$ cat src/rtl/matrix_pkg.sv
`default_nettype none
// ============================================================================
// Module : matrix_pkg
// Brief  : Shared scan-state encoding and default LED matrix geometry/timing.
// Rev    : 1.0  initial release
// ============================================================================
package matrix_pkg;

    localparam int c_ROWS     = 8;
    localparam int c_COLS     = 8;
    localparam int c_TICK_DIV = 200;
    localparam int c_ON_TICKS = 16;

    typedef enum logic [2:0] {
        IDLE    = 3'd0,
        FETCH   = 3'd1,
        WAIT    = 3'd2,
        SHIFT   = 3'd3,
        BLANK   = 3'd4,
        LATCH   = 3'd5,
        DISPLAY = 3'd6
    } scan_state_t;

    // Counter width that stays at least one bit for degenerate sizes
    function automatic int cw(input int n);
        return (n > 1) ? $clog2(n) : 1;
    endfunction

endpackage
`default_nettype wire

$ cat src/rtl/matrix_scan_ctrl_if.sv
`default_nettype none
// ============================================================================
// Module : matrix_scan_ctrl_if
// Brief  : Frame-buffer read port and column/row driver pins of the scanner.
// Rev    : 1.0  initial release
// ============================================================================
interface matrix_scan_ctrl_if
    import matrix_pkg::*;
#(
    parameter int ROWS = c_ROWS,
    parameter int COLS = c_COLS
);
    logic                    en;
    logic                    rd_en;
    logic [$clog2(ROWS)-1:0] rd_row;
    logic [COLS-1:0]         rd_data;
    logic                    ser_data;
    logic                    ser_clk;
    logic                    ser_latch;
    logic                    oe_n;
    logic [$clog2(ROWS)-1:0] row_sel;
    logic                    frame_done;

    modport master (
        input  en, rd_data,
        output rd_en, rd_row, ser_data, ser_clk, ser_latch, oe_n, row_sel, frame_done
    );

    modport slave (
        output en, rd_data,
        input  rd_en, rd_row, ser_data, ser_clk, ser_latch, oe_n, row_sel, frame_done
    );

endinterface
`default_nettype wire

$ cat src/rtl/scan_tick_gen.sv
`default_nettype none
// ============================================================================
// Module : scan_tick_gen
// Brief  : Display-tick prescaler; one-cycle tick every DIV clocks after clr.
// Rev    : 1.0  initial release
// ============================================================================
module scan_tick_gen #(
    parameter int DIV = 200
) (
    input  wire logic clk,
    input  wire logic rst,
    input  wire logic clr,
    output logic      tick
);
    localparam int c_CW = $clog2(DIV);

    logic [c_CW-1:0] r_cnt;
    logic            w_wrap;

    assign w_wrap = (r_cnt == c_CW'(DIV - 1));
    assign tick   = w_wrap;

    always_ff @(posedge clk or posedge rst) begin
        if (rst) begin
            r_cnt <= '0;
        end else if (clr || w_wrap) begin
            r_cnt <= '0;
        end else begin
            r_cnt <= r_cnt + c_CW'(1);
        end
    end

endmodule
`default_nettype wire

$ cat src/rtl/matrix_scan_ctrl.sv
`default_nettype none
// ============================================================================
// Module : matrix_scan_ctrl
// Brief  : LED matrix row-scan scheduler: fetch, shift, blank, latch, display.
// Rev    : 1.0  initial release
// ============================================================================
module matrix_scan_ctrl
    import matrix_pkg::*;
#(
    parameter int ROWS     = c_ROWS,
    parameter int COLS     = c_COLS,
    parameter int TICK_DIV = c_TICK_DIV,
    parameter int ON_TICKS = c_ON_TICKS
) (
    input  wire logic          clk,
    input  wire logic          rst,
    matrix_scan_ctrl_if.master bus
);
    localparam int c_RW = $clog2(ROWS);
    localparam int c_BW = cw(COLS);
    localparam int c_TW = $clog2(ON_TICKS + 1);

    scan_state_t     r_state;
    scan_state_t     w_next;
    logic [COLS-1:0] r_sreg;
    logic            r_phase;
    logic [c_BW-1:0] r_bit_cnt;
    logic [c_RW-1:0] r_next_row;
    logic [c_RW-1:0] r_row_sel;
    logic [c_TW-1:0] r_tick_cnt;
    logic            r_lit;
    logic            w_tick;
    logic            w_clr;
    logic            w_last_bit;
    logic            w_disp_done;
    logic [c_RW-1:0] w_row_inc;

    assign w_clr       = (r_state == LATCH);
    assign w_last_bit  = r_phase && (r_bit_cnt == c_BW'(COLS - 1));
    assign w_disp_done = w_tick && (r_tick_cnt == c_TW'(ON_TICKS - 1));
    assign w_row_inc   = (r_next_row == c_RW'(ROWS - 1)) ? '0 : r_next_row + c_RW'(1);

    scan_tick_gen #(
        .DIV (TICK_DIV)
    ) u_tick (
        .clk  (clk),
        .rst  (rst),
        .clr  (w_clr),
        .tick (w_tick)
    );

    always_ff @(posedge clk or posedge rst) begin
        if (rst) begin
            r_state <= IDLE;
        end else begin
            r_state <= w_next;
        end
    end

    always_comb begin
        w_next = r_state;
        case (r_state)
            IDLE:    if (bus.en) w_next = FETCH;
            FETCH:   w_next = WAIT;
            WAIT:    w_next = SHIFT;
            SHIFT:   if (w_last_bit) w_next = BLANK;
            BLANK:   w_next = LATCH;
            LATCH:   w_next = DISPLAY;
            DISPLAY: if (w_disp_done) w_next = bus.en ? FETCH : IDLE;
            default: w_next = IDLE;
        endcase
    end

    // r_lit marks that a row is already latched, so it may stay lit while the next one shifts
    always_ff @(posedge clk or posedge rst) begin
        if (rst) begin
            r_sreg     <= '0;
            r_phase    <= 1'b0;
            r_bit_cnt  <= '0;
            r_next_row <= '0;
            r_row_sel  <= '0;
            r_tick_cnt <= '0;
            r_lit      <= 1'b0;
        end else begin
            case (r_state)
                IDLE: begin
                    r_lit <= 1'b0;
                end
                WAIT: begin
                    r_sreg    <= bus.rd_data;
                    r_phase   <= 1'b0;
                    r_bit_cnt <= '0;
                end
                SHIFT: begin
                    r_phase <= ~r_phase;
                    if (r_phase) begin
                        r_sreg    <= r_sreg << 1;
                        r_bit_cnt <= r_bit_cnt + c_BW'(1);
                    end
                end
                LATCH: begin
                    r_row_sel  <= r_next_row;
                    r_next_row <= w_row_inc;
                    r_tick_cnt <= '0;
                    r_lit      <= 1'b1;
                end
                DISPLAY: begin
                    if (w_tick) begin
                        r_tick_cnt <= r_tick_cnt + c_TW'(1);
                    end
                    if (w_disp_done && !bus.en) begin
                        r_next_row <= '0;
                    end
                end
                default: ;
            endcase
        end
    end

    always_comb begin
        bus.rd_en      = 1'b0;
        bus.rd_row     = '0;
        bus.ser_data   = 1'b0;
        bus.ser_clk    = 1'b0;
        bus.ser_latch  = 1'b0;
        bus.frame_done = 1'b0;
        bus.oe_n       = 1'b1;
        case (r_state)
            FETCH: begin
                bus.rd_en  = 1'b1;
                bus.rd_row = r_next_row;
                bus.oe_n   = ~r_lit;
            end
            WAIT: begin
                bus.oe_n = ~r_lit;
            end
            SHIFT: begin
                bus.ser_data = r_sreg[COLS-1];
                bus.ser_clk  = r_phase;
                bus.oe_n     = ~r_lit;
            end
            LATCH: begin
                bus.ser_latch  = 1'b1;
                bus.frame_done = (r_next_row == c_RW'(ROWS - 1));
            end
            DISPLAY: begin
                bus.oe_n = 1'b0;
            end
            default: ;
        endcase
    end

    assign bus.row_sel = r_row_sel;

endmodule
`default_nettype wire

$ cat src/flat_wrapper.sv
// flat-port wrapper written by rule: the top's interface ports become plain ports
module matrix_scan_ctrl_flat import matrix_pkg::*;
#(
    parameter int ROWS     = c_ROWS,
    parameter int COLS     = c_COLS,
    parameter int TICK_DIV = c_TICK_DIV,
    parameter int ON_TICKS = c_ON_TICKS
)
  (clk, rst, bus_en, bus_rd_data, bus_rd_en, bus_rd_row, bus_ser_data, bus_ser_clk, bus_ser_latch, bus_oe_n, bus_row_sel, bus_frame_done);
  matrix_scan_ctrl_if #(.ROWS(ROWS), .COLS(COLS)) bus_i ();
  input  wire logic clk;
  input  wire logic rst;
  input wire logic [$bits(bus_i.en)-1:0] bus_en;
  input wire logic [$bits(bus_i.rd_data)-1:0] bus_rd_data;
  output wire logic [$bits(bus_i.rd_en)-1:0] bus_rd_en;
  output wire logic [$bits(bus_i.rd_row)-1:0] bus_rd_row;
  output wire logic [$bits(bus_i.ser_data)-1:0] bus_ser_data;
  output wire logic [$bits(bus_i.ser_clk)-1:0] bus_ser_clk;
  output wire logic [$bits(bus_i.ser_latch)-1:0] bus_ser_latch;
  output wire logic [$bits(bus_i.oe_n)-1:0] bus_oe_n;
  output wire logic [$bits(bus_i.row_sel)-1:0] bus_row_sel;
  output wire logic [$bits(bus_i.frame_done)-1:0] bus_frame_done;
  assign bus_i.en = bus_en;
  assign bus_i.rd_data = bus_rd_data;
  assign bus_rd_en = bus_i.rd_en;
  assign bus_rd_row = bus_i.rd_row;
  assign bus_ser_data = bus_i.ser_data;
  assign bus_ser_clk = bus_i.ser_clk;
  assign bus_ser_latch = bus_i.ser_latch;
  assign bus_oe_n = bus_i.oe_n;
  assign bus_row_sel = bus_i.row_sel;
  assign bus_frame_done = bus_i.frame_done;
  matrix_scan_ctrl #(.ROWS(ROWS), .COLS(COLS), .TICK_DIV(TICK_DIV), .ON_TICKS(ON_TICKS)) u_core (.clk(clk), .rst(rst), .bus(bus_i));
endmodule
$ cat config.mk
export PLATFORM = ihp-sg13g2
export DESIGN_NAME = matrix_scan_ctrl_flat
export DESIGN_NICKNAME = d
export VERILOG_FILES = /design/src/rtl/matrix_pkg.sv /design/src/rtl/matrix_scan_ctrl_if.sv /design/src/rtl/scan_tick_gen.sv /design/src/rtl/matrix_scan_ctrl.sv /design/src/flat_wrapper.sv
export SDC_FILE = /design/constraint.sdc
export NUM_CORES = 1
export LEC_CHECK = 0
export BUFFER_PORTS_ARGS = -buffer_cell sg13g2_buf_2
export CAP_MARGIN = 10
export CORE_AREA = 18 18 110 113
export DETAILED_ROUTE_END_ITERATION = 7
export DIE_AREA = 0 0 128 131
export GPL_ROUTABILITY_DRIVEN = 0
export PLACE_DENSITY = 0.62
export SLEW_MARGIN = 10
export SYNTH_ARGS = -nofsm -noshare
export SYNTH_HDL_FRONTEND = slang
export SYNTH_HIERARCHICAL = 1
export SYNTH_SLANG_ARGS = --single-unit
$ cat constraint.sdc
create_clock -name clk -period 2.3 [get_ports clk]
set_input_delay 0.115 -clock clk [delete_from_list [all_inputs] [get_ports clk]]
set_output_delay 0.115 -clock clk [all_outputs]
set_load 0.01 [all_outputs]
$ cat ihp-sg13g2_excerpts/config.mk
# Excerpt of ihp-sg13g2/config.mk
# The design's config.mk overrides what is set with ?=.
export DONT_USE_CELLS += \
sg13g2_lgcp_1 \
sg13g2_sighold \
sg13g2_slgcp_1 \
sg13g2_dfrbp_2
export IO_PLACER_V ?= Metal2
export IO_PLACER_H ?= Metal3
export CORE_MARGIN ?= 17.5
export PLACE_DENSITY ?= 0.65
export MIN_ROUTING_LAYER    ?= Metal2
export MAX_ROUTING_LAYER    ?= Metal5
$ cat ihp-sg13g2_excerpts/tech.lef
# Excerpt of ihp-sg13g2/lef/sg13g2_tech.lef
LAYER Metal2
  TYPE ROUTING ;
  DIRECTION VERTICAL ;
  PITCH 0.48 ;
  WIDTH 0.20 ;
END Metal2
LAYER Metal3
  TYPE ROUTING ;
  DIRECTION HORIZONTAL ;
  PITCH 0.42 ;
  WIDTH 0.20 ;
END Metal3
LAYER Metal4
  TYPE ROUTING ;
  DIRECTION VERTICAL ;
  PITCH 0.48 ;
  WIDTH 0.20 ;
END Metal4
LAYER Metal5
  TYPE ROUTING ;
  DIRECTION HORIZONTAL ;
  PITCH 0.42 ;
  WIDTH 0.20 ;
END Metal5
# Excerpt of ihp-sg13g2/lef/sg13g2_stdcell.lef
SITE CoreSite
  CLASS CORE ;
  SIZE 0.48 BY 3.78 ;
END CoreSite
$ cat ihp-sg13g2_excerpts/setRC.tcl
# Excerpt of ihp-sg13g2/setRC.tcl
# kohm/um and pF/um, for estimates until the routed wires are extracted.
set_layer_rc -layer Metal2 -resistance 2.53519E-03 -capacitance 1.69121E-04
set_layer_rc -layer Metal3 -resistance 1.54329E-03 -capacitance 1.82832E-04
set_layer_rc -layer Metal4 -resistance 6.31424E-04 -capacitance 1.66454E-04
set_layer_rc -layer Metal5 -resistance 6.84051E-04 -capacitance 8.57431E-05
set_wire_rc -signal -resistance 2.07259E-03 -capacitance 1.73072E-04
set_wire_rc -clock -resistance 2.48603E-03 -capacitance 1.44812E-04
$ cat ihp-sg13g2_excerpts/cells.lib
/* Excerpt of the cell library that the flow read, with its values unchanged. Cells: for some kinds
   of gate, the type with the most total area after synthesis (run 1). Some cells of the worst setup
   path after layout (run 1) are included. Delay tables are given for some arcs of that path.
   Everything else is left out. */
/* ihp-sg13g2/lib/sg13g2_stdcell_typ_1p20V_25C.lib */
library (sg13g2_stdcell_typ_1p20V_25C) {
  delay_model : table_lookup;
  capacitive_load_unit (1,pf);
  leakage_power_unit : "1pW";
  time_unit : "1ns";
  voltage_unit : "1V";
  input_threshold_pct_fall : 50;
  input_threshold_pct_rise : 50;
  nom_temperature : 25;
  nom_voltage : 1.2;
  output_threshold_pct_fall : 50;
  output_threshold_pct_rise : 50;
  slew_lower_threshold_pct_fall : 20;
  slew_lower_threshold_pct_rise : 20;
  slew_upper_threshold_pct_fall : 80;
  slew_upper_threshold_pct_rise : 80;
  operating_conditions (sg13g2_stdcell_typ_1p20V_25C) {
    process : 1;
    temperature : 25;
    voltage : 1.2;
  }
  lu_table_template (TIMING_DELAY_7x7ds1) {
    variable_1 : input_net_transition;
    variable_2 : total_output_net_capacitance;
  }
  cell (sg13g2_buf_2) {
    area : 9.072;
    pin (X) {
      direction : "output";
      function : "A";
      timing () {
        related_pin : "A";
        timing_sense : positive_unate;
        timing_type : combinational;
        cell_rise (TIMING_DELAY_7x7ds1) {
          index_1 ("0.0186, 0.0966, 0.174, 0.3294, 0.6408, 1.263, 2.5074");
          index_2 ("0.001, 0.0468, 0.078, 0.1296, 0.216, 0.36, 0.6");
          values ( \
            "0.0560683, 0.126202, 0.169967, 0.241918, 0.362315, 0.562233, 0.895548", \
            "0.0935084, 0.164723, 0.20844, 0.280341, 0.400506, 0.601202, 0.934418", \
            "0.117733, 0.190429, 0.234213, 0.306203, 0.42641, 0.626761, 0.960431", \
            "0.152792, 0.229717, 0.272788, 0.344359, 0.46425, 0.664215, 0.997503", \
            "0.200937, 0.287749, 0.330368, 0.401223, 0.520785, 0.719891, 1.05289", \
            "0.26609, 0.368462, 0.411913, 0.48229, 0.601108, 0.800279, 1.13212", \
            "0.354724, 0.48041, 0.528316, 0.600564, 0.719995, 0.917843, 1.24889" \
          );
        }
      }
    }
    pin (A) {
      direction : "input";
      capacitance : 0.00261926;
      rise_capacitance : 0.002663;
      fall_capacitance : 0.00257552;
    }
  }
  cell (sg13g2_dfrbpq_1) {
    area : 48.9888;
    cell_leakage_power : 510.516;
    pin (Q) {
      direction : "output";
      function : "IQ";
    }
    pin (CLK) {
      direction : "input";
      capacitance : 0.00276968;
      rise_capacitance : 0.00296935;
      fall_capacitance : 0.00253673;
    }
    pin (D) {
      direction : "input";
      capacitance : 0.00141962;
      rise_capacitance : 0.00140953;
      fall_capacitance : 0.00142972;
    }
    pin (RESET_B) {
      direction : "input";
      capacitance : 0.00508666;
      rise_capacitance : 0.00509659;
      fall_capacitance : 0.00507838;
    }
    ff (IQ,IQN) {
      clear : "RESET_B'";
      clocked_on : "CLK";
      next_state : "D";
    }
  }
  cell (sg13g2_inv_1) {
    area : 5.4432;
    pin (Y) {
      direction : "output";
      function : "!(A)";
      timing () {
        related_pin : "A";
        timing_sense : negative_unate;
        timing_type : combinational;
        cell_rise (TIMING_DELAY_7x7ds1) {
          index_1 ("0.0186, 0.0966, 0.174, 0.3294, 0.6408, 1.263, 2.5074");
          index_2 ("0.001, 0.0234, 0.039, 0.0648, 0.108, 0.18, 0.3");
          values ( \
            "0.0205647, 0.0848969, 0.128137, 0.199515, 0.318905, 0.518173, 0.849492", \
            "0.0398334, 0.127379, 0.172342, 0.243951, 0.363448, 0.563548, 0.894211", \
            "0.0494593, 0.16103, 0.211237, 0.285953, 0.405855, 0.604919, 0.93662", \
            "0.06145, 0.213087, 0.276414, 0.363301, 0.491278, 0.693125, 1.02497", \
            "0.0755205, 0.288689, 0.374069, 0.487653, 0.64212, 0.86334, 1.20383", \
            "0.0904964, 0.386189, 0.508826, 0.663145, 0.869187, 1.1435, 1.52963", \
            "0.103076, 0.507299, 0.680755, 0.904929, 1.19043, 1.56201, 2.05537" \
          );
        }
      }
    }
    pin (A) {
      direction : "input";
      capacitance : 0.00286745;
      rise_capacitance : 0.0029192;
      fall_capacitance : 0.00281571;
    }
  }
  cell (sg13g2_mux2_1) {
    area : 18.144;
    cell_leakage_power : 246.339;
    pin (X) {
      direction : "output";
      function : "(!S*A0)+(S*A1)";
    }
    pin (A0) {
      direction : "input";
      capacitance : 0.00278055;
      rise_capacitance : 0.00282301;
      fall_capacitance : 0.00273808;
    }
    pin (A1) {
      direction : "input";
      capacitance : 0.00288461;
      rise_capacitance : 0.0029269;
      fall_capacitance : 0.00284232;
    }
    pin (S) {
      direction : "input";
      capacitance : 0.00505031;
      rise_capacitance : 0.00509659;
      fall_capacitance : 0.00500403;
    }
  }
  cell (sg13g2_o21ai_1) {
    area : 9.072;
    cell_leakage_power : 126.64;
    pin (Y) {
      direction : "output";
      function : "!((A1+A2)*B1)";
    }
    pin (A1) {
      direction : "input";
      capacitance : 0.00337155;
      rise_capacitance : 0.00346418;
      fall_capacitance : 0.00327892;
    }
    pin (A2) {
      direction : "input";
      capacitance : 0.0033406;
      rise_capacitance : 0.00352754;
      fall_capacitance : 0.00315366;
    }
    pin (B1) {
      direction : "input";
      capacitance : 0.00320963;
      rise_capacitance : 0.00329962;
      fall_capacitance : 0.00311964;
    }
  }
}
; ---- Word level (Yosys, flattened, before mapping)
; Index checks and enable logic that the tools add are counted.
[totals]
output_inout_bits = 12
regBits = 35
elab_cells = 69
[op_classes]
bitwise_logic = 2
n_addsub = 4
eq_ne = 16
n_reduce_logical = 14
muxes = 24
[op_table]
columns = operator, n
row1 = $mux 3, 7
row2 = $pmux 3 s7, 1
row3 = $mux 8, 2
row4 = $pmux 8 s2, 1
row5 = $eq 3x3->1 const B, 5
row6 = $pmux 3 s2, 2
row7 = $pmux 5 s2, 1
row8 = $add 8x1->8 const B, 1
row9 = $eq 8x8->1 const B, 1
row10 = $ne 2x1->1 const B, 4
row11 = $add 3x1->3 const B, 2
row12 = $eq 3x2->1 const B, 2
row13 = $mux 1, 6
row14 = $pmux 1 s2, 3
row15 = $reduce_and 2->1, 3
row16 = $reduce_bool 2->1, 3
row17 = $add 5x1->5 const B, 1
row18 = $eq 5x4->1 const B, 1
row19 = $mux 5, 1
row20 = $ne 2x2->1 const B, 2
row21 = $eq 3x1->1 const B, 1
row22 = $logic_and 1x1->1, 3
row23 = $logic_not 3->1, 1
row24 = $reduce_and 3->1, 1
row25 = other kinds (4), 5

; ---- Longest topological paths before layout
; Gate-level depths: netlist (run 1).
[depth]
depth_word = 5
mapped_depth = 7

; ---- Modules after synthesis
; The synthesis (run 1) kept the hierarchy.
[modules_own_cells]
columns = mod, area_each_um2, n_inst, cells_per_inst
row1 = matrix_scan_ctrl, 2612.7, 1, 146
row2 = scan_tick_gen, 678.6, 1, 37

; ---- Worst setup path after synthesis (run 1)
; OpenSTA, ideal clock, no wires.
[synth_timing]
path_kind = reg-to-reg
startpoint = reg u_core.u_tick.r_cnt[3]
endpoint = reg u_core.r_tick_cnt[2]
path_stages_with_launch = 7
required_time_ns = 2.182
path_slack_ns = 1.124
synth_period_minus_slack_ns = 1.176
setup_ns = 0.118
t_arrival_ns = 1.059
cell_sequence = dfrbpq_1 -> nor4_1 -> and2_1 -> inv_1 -> o21ai_1 -> nand3_1 -> mux2_1
[synth_between]
elab_chain_cells = 3
[synth_rtl]
columns = element, line_no
row1 = from (decl), scan_tick_gen.sv:17  ; logic [c_CW-1:0] r_cnt;
row2 = from (signal assigned), scan_tick_gen.sv:29  ; r_cnt <= r_cnt + c_CW'(1);
row3 = $eq 8x8->1, scan_tick_gen.sv:20  ; assign w_wrap = (r_cnt == c_CW'(DIV - 1));
row4 = via u_core.w_tick, matrix_scan_ctrl.sv:32  ; logic w_tick;
row5 = $ne 2x2->1 (no line), n/a
row6 = $reduce_and 2->1 (no line), n/a
row7 = to (signal assigned), matrix_scan_ctrl.sv:109  ; r_tick_cnt <= r_tick_cnt + c_TW'(1);
row8 = to (decl), matrix_scan_ctrl.sv:30  ; logic [c_TW-1:0] r_tick_cnt;
; The timed path passes the listed nets, and every way through them passes these cells.
; A chain may end at the register's enable or synchronous reset.

; ---- Worst setup path after layout (run 1)
[layout_timing]
startpoint = reg u_core.r_state[0]
endpoint = out bus_ser_latch
[layout_between]
elab_chain_cells = 2
[layout_rtl]
columns = element, line_no
row1 = from (decl), matrix_scan_ctrl.sv:23  ; scan_state_t r_state;
row2 = from (signal assigned), matrix_scan_ctrl.sv:56  ; r_state <= w_next;
row3 = $eq 3x3->1, matrix_scan_ctrl.sv:128  ; case (r_state)
row4 = $mux 1, matrix_scan_ctrl.sv:128
row5 = to (decl), flat_wrapper.sv:19  ; output wire logic [$bits(bus_i.ser_latch)-1:0] bus_ser_latch;
; No other way between the ends.

; ---- The excerpt's cells in the synthesized netlist (run 1)
[synth_cell_usage]
columns = lib_cell, n, total_area_um2
row1 = dfrbpq_1, 35, 1714.6
row2 = mux2_1, 21, 381.0
row3 = o21ai_1, 14, 127.0
row4 = inv_1, 11, 59.9
row5 = types not in the excerpt (23), 102, 1008.8
row6 = total, 183, 3291.3

; ---- Slew, load and delay along the final worst setup path (run 1)
; With extracted wires. A load is pins plus wire; the timer also models wire resistance, so a delay can differ from the table's value at that load.
[layout_launch]
path_kind = reg-to-output
launch_clock_arrival_ns = 0.2196
[layout_path_arcs]
columns = lib_cell, arc, edges, wire_delay_in_ns, input_slew_ns, load_pF, cell_delay_ns, t_out_ns
row1 = dfrbpq_1, CLK->Q, rise->rise, 0.0000, 0.0378, 0.0160, 0.2093, 0.4289
row2 = buf_1, A->X, rise->rise, 0.0001, 0.0731, 0.0310, 0.1600, 0.5890
row3 = nand3b_1, B->Y, rise->fall, 0.0002, 0.1321, 0.0342, 0.3055, 0.8946
row4 = inv_1, A->Y, fall->rise, 0.0005, 0.3011, 0.0218, 0.1928, 1.0879
row5 = buf_1, A->X, rise->rise, 0.0002, 0.1666, 0.0332, 0.1960, 1.2841
row6 = buf_2, A->X, rise->rise, 0.0004, 0.1416, 0.0125, 0.1256, 1.4102
[layout_capture]
t_arrival_ns = 1.4103
required_time_ns = 2.1850
path_slack_ns = 0.7747

==> results of run 1 <==
## per-layer routing
layer	up-vias	GRT usage (%)	wire length, µm
Metal5	-	0	0
Metal4	0	0	17
Metal3	10	7.827	2451
Metal2	597	10.69	2677
Metal1	739	-	-
## layout by cell type (no fill, tap or decap), drive strengths merged
| master | instances |
|---|---|
| a21o | 6 |
| a21oi | 6 |
| a221oi | 2 |
| and2 | 10 |
| and3 | 1 |
| and4 | 1 |
| buf | 42 |
| dfrbpq | 35 |
| inv | 16 |
| mux2 | 21 |
| nand2 | 12 |
| nand2b | 5 |
| nand3 | 6 |
| nand3b | 4 |
| nand4 | 6 |
| nor2 | 14 |
| nor2b | 6 |
| nor3 | 3 |
| nor4 | 4 |
| o21ai | 14 |
| or2 | 1 |
| or3 | 2 |
| xnor2 | 2 |
| xor2 | 4 |
## worst max-delay path by stage
stage,endpoint,start,cells past startpoint,slack (ps)
6_report,bus_ser_latch,u_core/r_state[0]$_DFFE_PP0P_,5,770
5_1_grt,bus_ser_latch,u_core/r_state[0]$_DFFE_PP0P_,5,610
4_1_cts,bus_ser_data,u_core/r_state[0]$_DFFE_PP0P_,6,750
3_5_place_dp,u_core/r_state[2]$_DFFE_PP0P_,u_core/u_tick/r_cnt[3]$_DFF_PP0_,6,950
3_3_place_gp,u_core/r_next_row[0]$_DFFE_PP0P_,u_core/u_tick/r_cnt[3]$_DFF_PP0_,6,910
2_1_floorplan,u_core/r_tick_cnt[2]$_DFFE_PP0P_,u_core/u_tick/r_cnt[3]$_DFF_PP0_,6,1120
## power by group
group	total, mW	switching (mW)	internal, mW
Sequential	0.802	0	0.802
Combinational	0.0191	0.0108	0.00823
Clock	0.291	0.141	0.150
Total	1.11	0.152	0.960
## synth_stat cells
library cell and n:
and3_2 1, nand2b_1 5, nor2_1 14, inv_1 11, buf_4 1, dfrbpq_1 35
nor3_1 3, buf_8 1, and2_1 10, a21o_1 6, a21oi_2 1, o21ai_1 14
or3_1 2, nand3_1 6, a21oi_1 5, xnor2_1 2, mux2_1 21, a221oi_1 2
nand4_1 6, xor2_1 4, buf_1 5, nor4_1 4, and4_1 1, nand3b_1 4
nand2_1 12, or2_1 1, nor2b_1 6
## worst max-delay path, stage by stage (launching register included)
cell	delay (ps)
dfrbpq_1	210
buf_1	160
nand3b_1	310
inv_1	190
buf_1	200
buf_2	130
## layout make-up
cell class | instances | area, µm² | share of cell area (%)
clock buffers | 9 | 130.6 | 3.575
inverters | 11 | 59.88 | 1.639
repair buffers | 33 | 279.4 | 7.646
multi-input cells | 130 | 1442 | 39.47
flip-flops and latches | 35 | 1715 | 46.92
clock inverters | 5 | 27.22 | 0.7448
## cells by family (layout without fill, tap and decap cells)
family | Yosys count | count (layout) | share of synthesized area (%)
DFF | 35 | 35 | 52.09
xor gates and xnor gates | 6 | 6 | 2.646
and+or+nand+nor | 75 | 75 | 20.73
AOI/OAI and AO/OA | 28 | 28 | 8.875
muxes | 21 | 21 | 11.58
buffers and inverters | 18 | 58 | 4.079
## state kept, by name (all words and copies together) (netlist names)
name,cells
u_core/r_state,3
u_core/r_next_row,3
u_core/u_tick/r_cnt,8
u_core/bus.row_sel,3
u_core/r_sreg,8
u_core/r_phase,1
u_core/r_lit,1
u_core/r_tick_cnt,5
u_core/r_bit_cnt,3
## through the flow
stage | std cells | hold slack [ps] | cell area, µm² | utilization, % | setup WS (ps)
floorplan | 183 | 223.9 | 3291 | - | 1124
global placement | 209 | 281.4 | 3496 | 42.04 | 914.2
detailed placement | 209 | 283.8 | 3496 | 42.04 | 945.3
CTS | 223 | 66.46 | 3654 | 43.94 | 747.4
global route | 223 | 55.19 | 3654 | 43.94 | 605.2
finish | 223 | 71.08 | 3654 | 43.94 | 774.7
==> reports/metrics.csv, run 1 <==
metric,value,unit
Clock Latency Late Sink,220,ps
Die H,131,µm
H-tree levels,3,
CP endpoint kind,output port,
I/O pins,23,
WL final,5.146,mm
"Reg clk slew, reported paths",40,ps
n_taps,0,
WS Path Type,flop to output port,
Startpoint Class,flop,
Yosys warnings,5,
max-fanout violation count,0,
share of layout cells above drive strength 1,14.80,%
max_slew headroom,84.98,%
DRT antenna net count,0,
post-CTS setup repair buffer count,0,
pwr/cell area,304.2,mW/mm²
"Net Count, Synth",194,
cts bufs inserted,9,
Period minus WS final,1525,ps
post-synth cell types,27,
fill count,511,
setup tns final,0,ps
Starting Density,39.57,%
final period utilization,66.32,%
Critical Path AT,1410,ps
peak supply drop,2.182,mV
DR iter-0 viols,99,
Total Nets Final,231,
max-cap violations,0,
Worst Skew,3.334,ps
R2R setup slack,910,ps
worst hold start,bus_rd_data[0],
worst reg2reg startpoint,u_core/u_tick/r_cnt[3]$_DFF_PP0_,
CP required,2180,ps
final hold vios,0,
R2R Path End,u_core/r_next_row[0]$_DFFE_PP0P_,
mean post-synth cell area,17.99,µm²
drt wl/cell,23.08,µm
IO buf count,22,
CTS Root Cell,buf_4,
row count,24,
RSZ-0062 raised after global routing,false,
r2r worst-path depth,6,
vias in the first global route,1421,
DR vias/cell,6.036,
hold depth,3,
"Seq/Total Area, Yosys",52.09,%
Cells after Synth,183,
Syn Std Cell Area,0.003291,mm²
DP HPWL,3.786,mm
total power,1.112,mW
# setup viols final,0,
largest net degree at the start of global routing,9,
die width,128,µm
# clock sinks,35,
Leak,306.6,nW
CP Max Fanout,8,
area delta synth->final,11.03,%
Core Area,0.008317,mm²
first-pass GRT wire length,8.352,mm
Seq cells post-synth,35,
Hold Crit Endpoint,u_core/r_sreg[0]$_DFFE_PP0P_,
Yosys top cell by area,dfrbpq_1,
Vias,1346,
CTS tree,built,
gr ovfl total,0,
clock buffer depth,2,
total die area,0.01677,mm²
status,finished clean,
Synth top area share,52.09,%
post-cts sizing count,0,
"Slew Viols, Final",0,
antenna diode instance count,0,
Worst-Margin Slew,376.7,ps
synth top area cells,"dfrbpq_1 52%, mux2_1 12%, o21ai_1 3.9%",
initial antenna violation count,0,
DRC Markers,0,
GRT Overall Usage,4.569,%
Max Clk Rate,655.6,MHz
DR pass1 iterations,4,
CTS Hold Bufs,0,
hold crit path type,primary input to flop,
No activity file was read; power rests on OpenSTA's default activity.
==> run 2: changes to the inputs <==
--- a/config.mk
+++ b/config.mk
@@ -11,7 +11,7 @@
 export DETAILED_ROUTE_END_ITERATION = 7
 export DIE_AREA = 0 0 128 131
 export GPL_ROUTABILITY_DRIVEN = 0
-export PLACE_DENSITY = 0.62
+export PLACE_DENSITY = 0.64
 export SLEW_MARGIN = 10
 export SYNTH_ARGS = -nofsm -noshare
 export SYNTH_HDL_FRONTEND = slang
==> constraint.sdc (replaced) <==
create_clock -name clk -period 1.4 [get_ports clk]
set_input_delay 0.07 -clock clk [delete_from_list [all_inputs] [get_ports clk]]
set_output_delay 0.07 -clock clk [all_outputs]
set_load 0.01 [all_outputs]
==> reports/metrics.csv, run 2 (synthesis results as in run 1) <==
metric,value,unit,change
Leak,304.0,nW,-0.85%
DRT antenna net count,0,,unchanged
die width,128,µm,unchanged
clock buffer depth,2,,unchanged
max_slew headroom,91.02,%,+6.0 points
Crit path max-delay family,buffers and inverters,,
R2R setup slack,170,ps,-740 ps
DRC Markers,0,,unchanged
share of layout cells above drive strength 1,15.22,%,+0.42 points
max-cap violations,0,,unchanged
Crit-path slowest cell,dfrbpq_1,,
WS Path Type,flop to output port,,
CTS Root Cell,buf_4,,
n_taps,0,,unchanged
CP Max Fanout,8,,unchanged
Metal2 wire length,2.619,mm,-2.2%
r2r worst-path depth,7,,+1
CP Cell Sequence,buf_1 -> nand3b_1 -> buf_1 -> inv_1 -> and2_1 -> buf_2,,
Most Crowded Layer GR,Metal2,,
cts bufs inserted,9,,unchanged
RSZ-0062 raised after global routing,false,,
area delta synth->final,13.23,%,
final hold vios,0,,unchanged
Total Nets Final,238,,+3.0%
CP endpoint kind,output port,,
final instance area,0.003727,mm²,+2.0%
DR vias/cell,6.000,,-0.59%
Metal3 WL,2.423,mm,-1.1%
WP depth,6,,+1
peak supply drop,2.678,mV,+23%
Metal4 wire length,34,µm,+100%
WL final,5.077,mm,-1.3%
# clock sinks,35,,unchanged
Starting Density,39.57,%,unchanged
"Reg clk slew, reported paths",40,ps,about the same
Worst path most repeated cell,buf_1,,
Global Route Metal2 Usage,10.28,%,-0.41 points
IO buf count,22,,unchanged
GRT Metal3 Usage,7.849,%,+0.022 points
CP required,1330,ps,-850 ps
Max Clk Rate,790.5,MHz,
# setup viols final,0,,unchanged
final hold slack,20.61,ps,-50.47 ps
initial antenna violation count,0,,unchanged
largest registers,"u_core/r_sreg (8), u_core/u_tick/r_cnt (8), u_core/r_tick_cnt (5)",,
pwr/cell area,491.2,mW/mm²,+61%
worst reg2reg startpoint,u_core/u_tick/r_cnt[3]$_DFF_PP0_,,
CTS tree,built,,
CP Launch Point,u_core/r_state[0]$_DFFE_PP0P_,,
"most common cell after layout, fill and taps aside",dfrbpq_1,,
"Slew Viols, Final",0,,unchanged
Period minus WS final,1265,ps,
row count,24,,unchanged
drt wl/cell,22.07,µm,-4.3%
Worst-Margin Slew,225.2,ps,-151.5 ps
status,finished clean,,
DR iter-0 viols,45,,-55%
first-pass GRT wire length,8.251,mm,-1.2%
vias in the first global route,1440,,+1.3%
antenna diode instance count,0,,unchanged
max-fanout violation count,0,,unchanged
GRT Overall Usage,4.496,%,-0.073 points
total die area,0.01677,mm²,unchanged
DP HPWL,3.732,mm,-1.4%
I/O pins,23,,unchanged
Metal4 usage,0.05484,%,+0.055 points
largest net degree at the start of global routing,9,,unchanged
Worst Skew,7.950,ps,+4.616 ps
hold crit path type,primary input to flop,,
placed cell areas,0.003547,mm²,+1.5%
H-tree levels,3,,unchanged
R2R Path End,u_core/r_tick_cnt[1]$_DFFE_PP0P_,,
final period utilization,90.36,%,
"commonest cells after routing, fill and taps aside","35 x dfrbpq_1, 22 x buf_2, 21 x mux2_1",,
setup tns final,0,ps,unchanged
Core Area,0.008317,mm²,unchanged
Critical Path Max Stage Delay,270,ps,-40 ps
Critical Path AT,1190,ps,-220 ps
gr ovfl total,0,,unchanged
Buffers & Inverters on Critical Path,4,,unchanged
Startpoint Class,flop,,
DR pass1 iterations,4,,unchanged
Die H,131,µm,unchanged
Vias,1380,,+2.5%
end of the critical path,bus_ser_data,,
Clock Latency Late Sink,230,ps,about the same
## run 2: cell types whose count changed in the layout (fill, tap and decap cells not counted)
| cell | delta |
|---|---|
| nor4_2 | +2 |
| nor4_1 | -2 |
| buf_1 | +7 |
## run 2: timing repair
action                                  4_1_cts  5_1_grt
endpoints found under the setup margin        0        4
setup buffers                                 0        0
hold buffers                                  0        0
resized for setup                             0        2
## run 2: cell type report
type	instances	area [µm²]
Fill cell	503	4590
Timing Repair Buffer	40	330.2
Clock buffer	9	130.6
Inverter	11	59.88
Clock inverter	5	27.22
Multi-Input combinational cell	130	1464
Sequential cell	35	1715
## run 2: per-stage QoR
stage	setup slack (ps)	cells	total power, mW	utilization (%)
5_1_grt	21.39	230	1.882	44.81
3_5_place_dp	121.0	216	1.365	42.65
4_1_cts	114.7	230	1.843	44.55
3_3_place_gp	168.2	216	1.365	42.65
6_report	135.0	230	1.831	44.81
2_1_floorplan	223.7	183	1.348	-
## run 2: tightest hold or removal path, cell delays in order
cell and delay [ps]:
buf_2 60, nand2_1 40, o21ai_1 50
## run 2: how the worst min path moves through the flow
stage,startpoint,endpoint,slack (ps),cells after the start
finish,bus_rd_data[0],u_core/r_sreg[0]$_DFFE_PP0P_,20,3
global route,bus_rd_data[0],u_core/r_sreg[0]$_DFFE_PP0P_,20,3
CTS,bus_rd_data[0],u_core/r_sreg[0]$_DFFE_PP0P_,9,3
detailed placement,bus_rd_data[0],u_core/r_sreg[0]$_DFFE_PP0P_,250,3
global placement,bus_rd_data[0],u_core/r_sreg[0]$_DFFE_PP0P_,250,3
floorplan,bus_rd_data[0],u_core/r_sreg[0]$_DFFE_PP0P_,180,2
## run 2: metal layers
layer / part of all wire (%) / vias to the layer above
Metal1: - / 757
Metal2: 52 / 613
Metal3: 48 / 10
Metal4: 0.67 / 0
Metal5: 0 / -
## run 2: power by group
part,switching (mW),internal [mW]
clock network,0.235,0.246
registers,0,1.32
logic,0.0180,0.0139
total,0.253,1.58
==> run 3: changes to the inputs <==
--- a/config.mk
+++ b/config.mk
@@ -11,7 +11,7 @@
 export DETAILED_ROUTE_END_ITERATION = 7
 export DIE_AREA = 0 0 128 131
 export GPL_ROUTABILITY_DRIVEN = 0
-export PLACE_DENSITY = 0.64
+export PLACE_DENSITY_LB_ADDON = 0.1
 export SLEW_MARGIN = 10
 export SYNTH_ARGS = -nofsm -noshare
 export SYNTH_HDL_FRONTEND = slang
==> reports/metrics.csv, run 3 (synthesis results as in run 1) <==
metric,value,unit,change
Sw Ratio,14.02,%,+0.20 points
I/O pins,23,,unchanged
vias in the first global route,1489,,+3.4%
Seq pwr share,71.8,%,-0.2 points
clock power share,26.4,%,about the same
Vias,1419,,+2.8%
P_sw,0.2574,mW,+1.7%
Die H,131,µm,unchanged
final hold vios,0,,unchanged
dpl ws,118.6,ps,-2.436 ps
fill count,516,,+2.6%
max_slew headroom,88.39,%,-2.6 points
RSZ-0062 raised after global routing,false,,
Starting Density,39.57,%,unchanged
CTS Root Cell,buf_4,,
"most common cell after layout, fill and taps aside",dfrbpq_1,,
Finished Layout Cells,229,,-0.43%
CP required,1510,ps,+180 ps
cts bufs inserted,9,,unchanged
n_taps,0,,unchanged
Leak,302.1,nW,-0.60%
DRT antenna net count,0,,unchanged
DR iter-0 viols,96,,+110%
final worst slack,138.1,ps,+3.126 ps
area delta synth->final,13.01,%,
largest net degree at the start of global routing,9,,unchanged
max-fanout violation count,0,,unchanged
WS Path Type,flop to flop,,
Worst Skew,3.920,ps,-4.030 ps
final instance area,0.003720,mm²,-0.19%
Period minus WS final,1262,ps,-3.126 ps
"commonest cells after routing, fill and taps aside","35 x dfrbpq_1, 22 x buf_2, 21 x mux2_1",,
initial antenna violation count,0,,unchanged
GRT Overall Usage,4.757,%,+0.26 points
largest registers,"u_core/r_sreg (8), u_core/u_tick/r_cnt (8), u_core/r_tick_cnt (5)",,
peak supply drop,2.674,mV,-0.13%
DR vias/cell,6.197,,+3.3%
CTS tree,built,,
Critical Path AT,1370,ps,+180 ps
final core occ,44.72,%,-0.087 points
drt wl/cell,23.72,µm,+7.4%
Worst-Margin Slew,291.2,ps,+65.99 ps
antenna diode instance count,0,,unchanged
clock buffer depth,2,,unchanged
# clock sinks,35,,unchanged
gr ovfl total,0,,unchanged
pwr/cell area,493.6,mW/mm²,+0.49%
CP Max Fanout,7,,-1
Clock Latency Late Sink,220,ps,about the same
hold crit path type,primary input to flop,,
total placed cells including tap cells,213,,-1.4%
max-cap violations,0,,unchanged
total die area,0.01677,mm²,unchanged
share of layout cells above drive strength 1,15.28,%,+0.066 points
DRC Markers,0,,unchanged
FF+latch area,0.001715,mm²,unchanged
WL final,5.431,mm,+7.0%
die width,128,µm,unchanged
IO buf count,22,,unchanged
Startpoint Class,flop,,
setup tns final,0,ps,unchanged
final hold slack,75.66,ps,+55.05 ps
DP HPWL,4.046,mm,+8.4%
DR pass1 iterations,4,,unchanged
total power,1.836,mW,+0.29%
Logic pwr share,1.8,%,about the same
"Reg clk slew, reported paths",40,ps,about the same
status,finished clean,,
Total Nets Final,237,,-0.42%
first-pass GRT wire length,8.827,mm,+7.0%
CP endpoint kind,flop,,
H-tree levels,3,,unchanged
"Slew Viols, Final",0,,unchanged
placed cell areas,0.003525,mm²,-0.61%
Core Area,0.008317,mm²,unchanged
final period utilization,90.13,%,-0.22 points
row count,24,,unchanged
Internal,1.578,mW,about the same
# setup viols final,0,,unchanged
Max Clk Rate,792.5,MHz,+0.25%
multi-input logic area,0.001453,mm²,-0.74%
-- run 3: final timing paths --
kind	from	to	slack, ps	cells after the start
min in group asynchronous	rst	u_core/r_tick_cnt[0]$_DFFE_PP0P_	180	2
worst max-delay path	u_core/u_tick/r_cnt[3]$_DFF_PP0_	u_core/r_tick_cnt[1]$_DFFE_PP0P_	140	7
max in group asynchronous	rst	u_core/r_bit_cnt[2]$_DFFE_PP0P_	900	3
worst max register to register	u_core/u_tick/r_cnt[3]$_DFF_PP0_	u_core/r_tick_cnt[1]$_DFFE_PP0P_	140	7
worst min register to register	u_core/bus.row_sel[2]$_DFFE_PP0P_	u_core/bus.row_sel[2]$_DFFE_PP0P_	290	2
worst min-delay path	bus_en	u_core/r_state[0]$_DFFE_PP0P_	80	3
-- run 3: timing repair --
action                                  CTS  global route
endpoints found under the hold margin     0             1
setup buffers                             0             1
endpoints found under the setup margin    0             3
hold buffers                              0             1
resized for setup                         0             2
-- run 3: area by class of cell --
class | instances | share of cell area (%)
flip-flops and latches | 35 | 46.10
multi-input cells | 130 | 39.07
repair buffers | 39 | 8.927
clock buffers | 9 | 3.512
inverters | 11 | 1.659
clock inverters | 5 | 0.7317
-- run 3: power by group through the flow --
stage          Clock [mW]  Combinational (mW)  Sequential, mW
3_5_place_dp            0              0.0322            1.33
4_1_cts             0.500              0.0329            1.32
2_1_floorplan           0              0.0154            1.33
5_1_grt             0.550              0.0372            1.31
3_3_place_gp            0              0.0315            1.33
6_report            0.485              0.0334            1.32
-- run 3: critical path, stage by stage (launching register included) --
cell and delay [ps]:
dfrbpq_1 230, nor4_2 190, and2_1 120, inv_1 50, o21ai_1 180, buf_1 160
nand4_1 150, nand2b_1 60
-- run 3: layer usage --
layer | vias up | wire (µm) | GRT usage (%)
Metal1 | 751 | - | -
Metal2 | 650 | 2919 | 11.65
Metal5 | - | 0 | 0
Metal4 | 0 | 87 | 0.08226
Metal3 | 18 | 2423 | 7.676
